==> config.mk <==
export PLATFORM = asap7
export DESIGN_NAME = addsub_seq_ctrl
export DESIGN_NICKNAME = d
export VERILOG_FILES = /design/src/rtl/addsub_seq_ctrl.sv
export SDC_FILE = /design/constraint.sdc
export NUM_CORES = 1
export LEC_CHECK = 0
export BUFFER_PORTS_ARGS = -buffer_cell BUFx3_ASAP7_75t_R
export CORE_MARGIN = 1
export CORE_UTILIZATION = 50
export CORNER = BC
export CTS_CLUSTER_DIAMETER = 5
export DETAILED_ROUTE_END_ITERATION = 6
export HOLD_SLACK_MARGIN = 15.0
export PLACE_DENSITY_LB_ADDON = 0.08
export SLEW_MARGIN = 0
export SYNTH_ARGS = -nofsm -noshare
export SYNTH_HDL_FRONTEND = slang
export SYNTH_SLANG_ARGS = --single-unit
==> constraint.sdc <==
# times in ps, capacitances in fF
create_clock -name clk -period 480 [get_ports clk]
set_input_delay 96 -clock clk [delete_from_list [all_inputs] [get_ports clk]]
set_output_delay 96 -clock clk [all_outputs]
set_load 5 [all_outputs]
==> src/rtl/addsub_seq_ctrl.sv <==
// addsub_seq_ctrl: WIDTH-bit add/subtract computed over WIDTH/4 cycles on a
// single 4-bit adder-subtractor slice. The least-significant nibble is done
// first, and the inter-slice carry is held in a register.
// WIDTH must be a multiple of 4 and at least 8.
// Optional feature: define ADDSUB_SEQ_OVF_EN to add the signed overflow
// port and its register.
module addsub_seq_ctrl #(
  parameter int WIDTH = 16
) (
  input  logic             clk,
  input  logic             rst_n,
  input  logic             clear,
  input  logic             start_valid,
  output logic             start_ready,
  input  logic [WIDTH-1:0] a,
  input  logic [WIDTH-1:0] b,
  input  logic             sub,
  output logic             res_valid,
  input  logic             res_ready,
  output logic [WIDTH-1:0] result,
  output logic             carry
`ifdef ADDSUB_SEQ_OVF_EN
  ,
  output logic             overflow
`endif
);

  localparam int NSLICE = WIDTH / 4;
  localparam int IDX_W  = (NSLICE > 1) ? $clog2(NSLICE) : 1;
  localparam logic [IDX_W-1:0] LAST_IDX = IDX_W'(NSLICE - 1);

  typedef enum logic [1:0] {
    IDLE = 2'd0,
    RUN  = 2'd1,
    DONE = 2'd2
  } state_e;

  state_e             state_q, state_d;
  logic [IDX_W-1:0]   idx_q, idx_d;
  logic [WIDTH-1:0]   a_q, a_d;
  logic [WIDTH-1:0]   b_q, b_d;
  logic               sub_q, sub_d;
  logic               carry_q, carry_d;
  logic [WIDTH-1:0]   result_q, result_d;
`ifdef ADDSUB_SEQ_OVF_EN
  logic               ovf_q, ovf_d;
`endif

  // Bit offset of the current slice (idx * 4).
  logic [IDX_W+1:0]   bit_base;
  logic [3:0]         a_nib;
  logic [3:0]         b_nib;
  logic [4:0]         nib;

  // Slice datapath: one 4-bit add of a, b (inverted for subtract) and the carry register.
  always_comb begin
    bit_base = {idx_q, 2'b00};
    a_nib    = a_q[bit_base +: 4];
    b_nib    = b_q[bit_base +: 4] ^ {4{sub_q}};
    nib      = {1'b0, a_nib} + {1'b0, b_nib} + {4'b0000, carry_q};
  end

  // Next-state and register-update logic. clear overrides every other transition.
  always_comb begin
    // NOTE: every variable gets a default first, so no path leaves one unassigned and no latch is inferred.
    state_d  = state_q;
    idx_d    = idx_q;
    a_d      = a_q;
    b_d      = b_q;
    sub_d    = sub_q;
    carry_d  = carry_q;
    result_d = result_q;
`ifdef ADDSUB_SEQ_OVF_EN
    ovf_d    = ovf_q;
`endif

    if (clear) begin
      state_d = IDLE;
      idx_d   = '0;
    end else begin
      case (state_q)
        IDLE: begin
          if (start_valid) begin
            a_d     = a;
            b_d     = b;
            sub_d   = sub;
            // A carry-in of 1 together with the inverted B gives two's-complement subtract.
            carry_d = sub;
            idx_d   = '0;
            state_d = RUN;
          end
        end
        RUN: begin
          result_d[bit_base +: 4] = nib[3:0];
          carry_d                 = nib[4];
          idx_d                   = idx_q + 1'b1;
          if (idx_q == LAST_IDX) begin
            idx_d   = '0;
            state_d = DONE;
`ifdef ADDSUB_SEQ_OVF_EN
            // The operands agree in sign on the effective B, and the result sign differs from A.
            ovf_d = (a_q[WIDTH-1] == (b_q[WIDTH-1] ^ sub_q)) &&
                    (nib[3] != a_q[WIDTH-1]);
`endif
          end
        end
        DONE: begin
          if (res_ready) state_d = IDLE;
        end
        default: state_d = IDLE;
      endcase
    end
  end

  // State and datapath registers.
  always_ff @(posedge clk or negedge rst_n) begin
    if (!rst_n) begin
      // NOTE: operand registers are reset along with the visible outputs; they are small flops, not a memory array.
      state_q  <= IDLE;
      idx_q    <= '0;
      a_q      <= '0;
      b_q      <= '0;
      sub_q    <= 1'b0;
      carry_q  <= 1'b0;
      result_q <= '0;
`ifdef ADDSUB_SEQ_OVF_EN
      ovf_q    <= 1'b0;
`endif
    end else begin
      // NOTE: sequential state uses non-blocking assignments so all flops update together at the edge.
      state_q  <= state_d;
      idx_q    <= idx_d;
      a_q      <= a_d;
      b_q      <= b_d;
      sub_q    <= sub_d;
      carry_q  <= carry_d;
      result_q <= result_d;
`ifdef ADDSUB_SEQ_OVF_EN
      ovf_q    <= ovf_d;
`endif
    end
  end

  assign start_ready = (state_q == IDLE);
  assign res_valid   = (state_q == DONE);
  assign result      = result_q;
  assign carry       = carry_q;
`ifdef ADDSUB_SEQ_OVF_EN
  assign overflow    = ovf_q;
`endif

endmodule

==> run summary <==
outcome: finished, final reports clean
IO buf count: 56
IO Count: 57
drc violations: 0
# Post-CTS Setup Buffers: 0
VDD IR max: 3.552 mV
Clk pin slew, worst setup/hold paths: 32 ps
Clock Sink Count: 54
worst path cell trace: INVx1, OA211x2, AO21x1, XOR2x2, FAx1, FAx1, XNOR2x2, XNOR2x2, OA21x2
GRT busiest layer: M2
arrival time of the worst setup path: 385 ps
YS warnings: 1
routing usage on M2: 16.58%
RR Endpoint: result[14]$_DFFE_PN0P_
M4 Usage GRT: 2.763%
Critical Path Sink: result[14]$_DFFE_PN0P_
crit share post-route: 74.01%
cell area after layout: 51.42 sq um
Avg WL per Cell: 1.601 um
reg2reg path depth: 9
unrepaired setup endpoints after global routing: no
Post-DP Area: 50.91 sq um
Site Rows: 34
H-tree levels: 2
vias after detailed routing: 2741
share of post-route cells with drive strength above 1: 31.82%
CTS tree: done
Worst Setup Start Kind: flop
Clock Skew: 4.647 ps
first-pass GRT wire length: 1236 um
Placer Congestion: 0.5596
clk buf depth: 2
grt M3 use: 15.60%
synthesized instance count: 299
nets: 436
critical path's top delay family: XOR/XNOR gates
die footprint: 127.8 sq um
max-slew violation count: 0
Final Hold Vio Count: 0
vias per std cell: 5.907
CP Capture Type: flop
hold crit path type: reg2reg
crit path from: idx_q[1]$_DFFE_PN0P_
Netlist Area Pre-Place: 43.30 sq um
Max-slew headroom: 60.19%
max cap viols: 0
#FFs+latches synth: 54
fin crit period: 355.2 ps
slowest cell on the critical path: DFFASRHQNx1
post-route ant nets: 0
largest net degree at the start of global routing: 55
Hold Buf Count CTS: 0
worst slack, placed: 126.7 ps
number of global-route vias before repair: 2684
crit path kind: reg2reg
Levels on crit path: 9
Synth area leader: DFFASRHQNx1
Unique masters post-synth: 30
Syn-to-layout area delta: 18.75%
clock latency on the worst-skew pair: 42 ps
Antenna Cells: 0
Die X: 11.31 um
hold_ws: 49.53 ps
register area share after synthesis: 47.27%
CTS Root Cell: BUFx2
Setup violations, final: 0
leakage power total: 24.13 nW
Core ar.: 84.77 sq um
DR pass1 iterations: 6
post_cts resized: 0
syn_area_per_cell: 0.1448 sq um
worst stage delay on the critical path: 76 ps
worst slew pin tran: 127.4 ps
initial core utilization: 51.08%
DIE HEIGHT: 11.31 um
GRT overflow: 0
number of CTS-inserted buffers: 5
worst-path maximum fanout: 14
reg2reg start: idx_q[1]$_DFFE_PN0P_
required time of the critical path: 509 ps
Crit path buffers/inverters: 1
initial DRC count: 101
ranking of synthesized cells by area: DFFASRHQNx1 (47%), AO21x1 (8.7%), NOR2x1 (7.1%)
fin util: 60.66%
Detailed Route WL: 743 um
Pwr per Cell Area: 11850 nW/um^2
top-area cell type share of the netlist area: 47.27%
TNS Setup: 0 ps
Total GRT Usage: 7.552%
hpwl dp: 558.8 um
Fmax: 2815 MHz
setup slack after layout: 124.8 ps
flop-to-flop setup slack: 125 ps
[flip-flops by register name, indices dropped and copies added (netlist names)]
signal and cells:
carry 1, a_q 16, b_q 16, state_q 2, result 16, sub_q 1, idx_q 2
[logic make-up after synthesis]
logic type,Yosys count,share of synthesized area (%)
AND/OR/NAND/NOR,92,18.89
adder cells (fa/ha/maj),2,0.9428
flip-flops,54,47.27
AO/OA/AOI/OAI,90,22.79
other,1,0.1010
XOR/XNOR,7,2.626
buffers and inverters,53,7.374
[worst register-to-register path: stages (launching register included)]
cell and delay [ps]:
DFFASRHQNx1 76, INVx1 47, OA211x2 46, AO21x1 18, XOR2x2 26, FAx1 25
FAx1 35, XNOR2x2 32, XNOR2x2 23, OA21x2 17
[worst min-delay path by stage]
stage,from,to,cells after the start
finish,result[0]$_DFFE_PN0P_,result[0]$_DFFE_PN0P_,2
global route,result[8]$_DFFE_PN0P_,result[8]$_DFFE_PN0P_,2
CTS,result[8]$_DFFE_PN0P_,result[8]$_DFFE_PN0P_,2
detailed placement,result[8]$_DFFE_PN0P_,result[8]$_DFFE_PN0P_,2
global placement,result[8]$_DFFE_PN0P_,result[8]$_DFFE_PN0P_,2
floorplan,result[10]$_DFFE_PN0P_,result[10]$_DFFE_PN0P_,2
[cells in the final DEF, fill, tap and decap left out, drive strengths merged, types with 2 or more instances in the layout]
cell type / n
AO22: 2
AND2: 10
OAI21: 3
AOI21: 2
FA: 2
NOR2: 35
AO211: 5
OR4: 2
AOI211: 3
AND4: 2
DFFASRHQN: 54
NAND2: 26
AND3: 3
TIEHI: 54
OR2: 8
BUF: 65
OA211: 11
OA21: 19
XNOR2: 6
OR3: 5
INV: 32
AO21: 43
[through the flow]
| step | power, mW | instances |
|---|---|---|
| after floorplan | 0.4876 | 352 |
| after global routing | 0.6329 | 464 |
| after global placement | 0.5449 | 457 |
| after CTS | 0.6145 | 464 |
| after detailed placement | 0.5480 | 457 |
| final | 0.6096 | 464 |
[per-layer routing]
layer	wire, um	vias up	part of all wire, %
M1	-	1107	-
M2	282	1471	38
M3	375	132	50
M4	60	31	8.1
M5	25	0	3.4
M6	0	0	0
M7	0	-	0
[cell type report]
| type | instances | area (sq um) |
|---|---|---|
| Timing Repair Buffer | 58 | 5.074 |
| Inverter | 32 | 1.414 |
| Multi-Input combinational cell | 191 | 19.61 |
| Fill cell | 502 | 33.34 |
| Clock buffer | 7 | 0.5103 |
| Tie cell | 54 | 2.362 |
| Sequential cell | 54 | 20.47 |
| Tap cell | 68 | 1.983 |
[power breakdown]
| part | internal [mW] | switching [mW] |
|---|---|---|
| sequential | 0.203 | 0.0384 |
| combinational | 0.152 | 0.148 |
| clock | 0.0196 | 0.0492 |
[synthesized netlist by cell type (all sizes together)]
master and instances:
FA 2, NAND2 26, NOR2 35, AOI21 2, AO221 1, OR3 5, AO21 43, OAI21 3
OR2 8, INV 32, NOR3 1, BUF 21, TIEHI 1, XOR2 1, OA21 19, OA211 11
XNOR2 6, AO22 2, AND4 2, DFFASRHQN 54, AOI221 1, OR4 2, AND3 3, AND2 10
AO211 5, AOI211 3
Note: power is estimated with default switching activity, not from simulation.
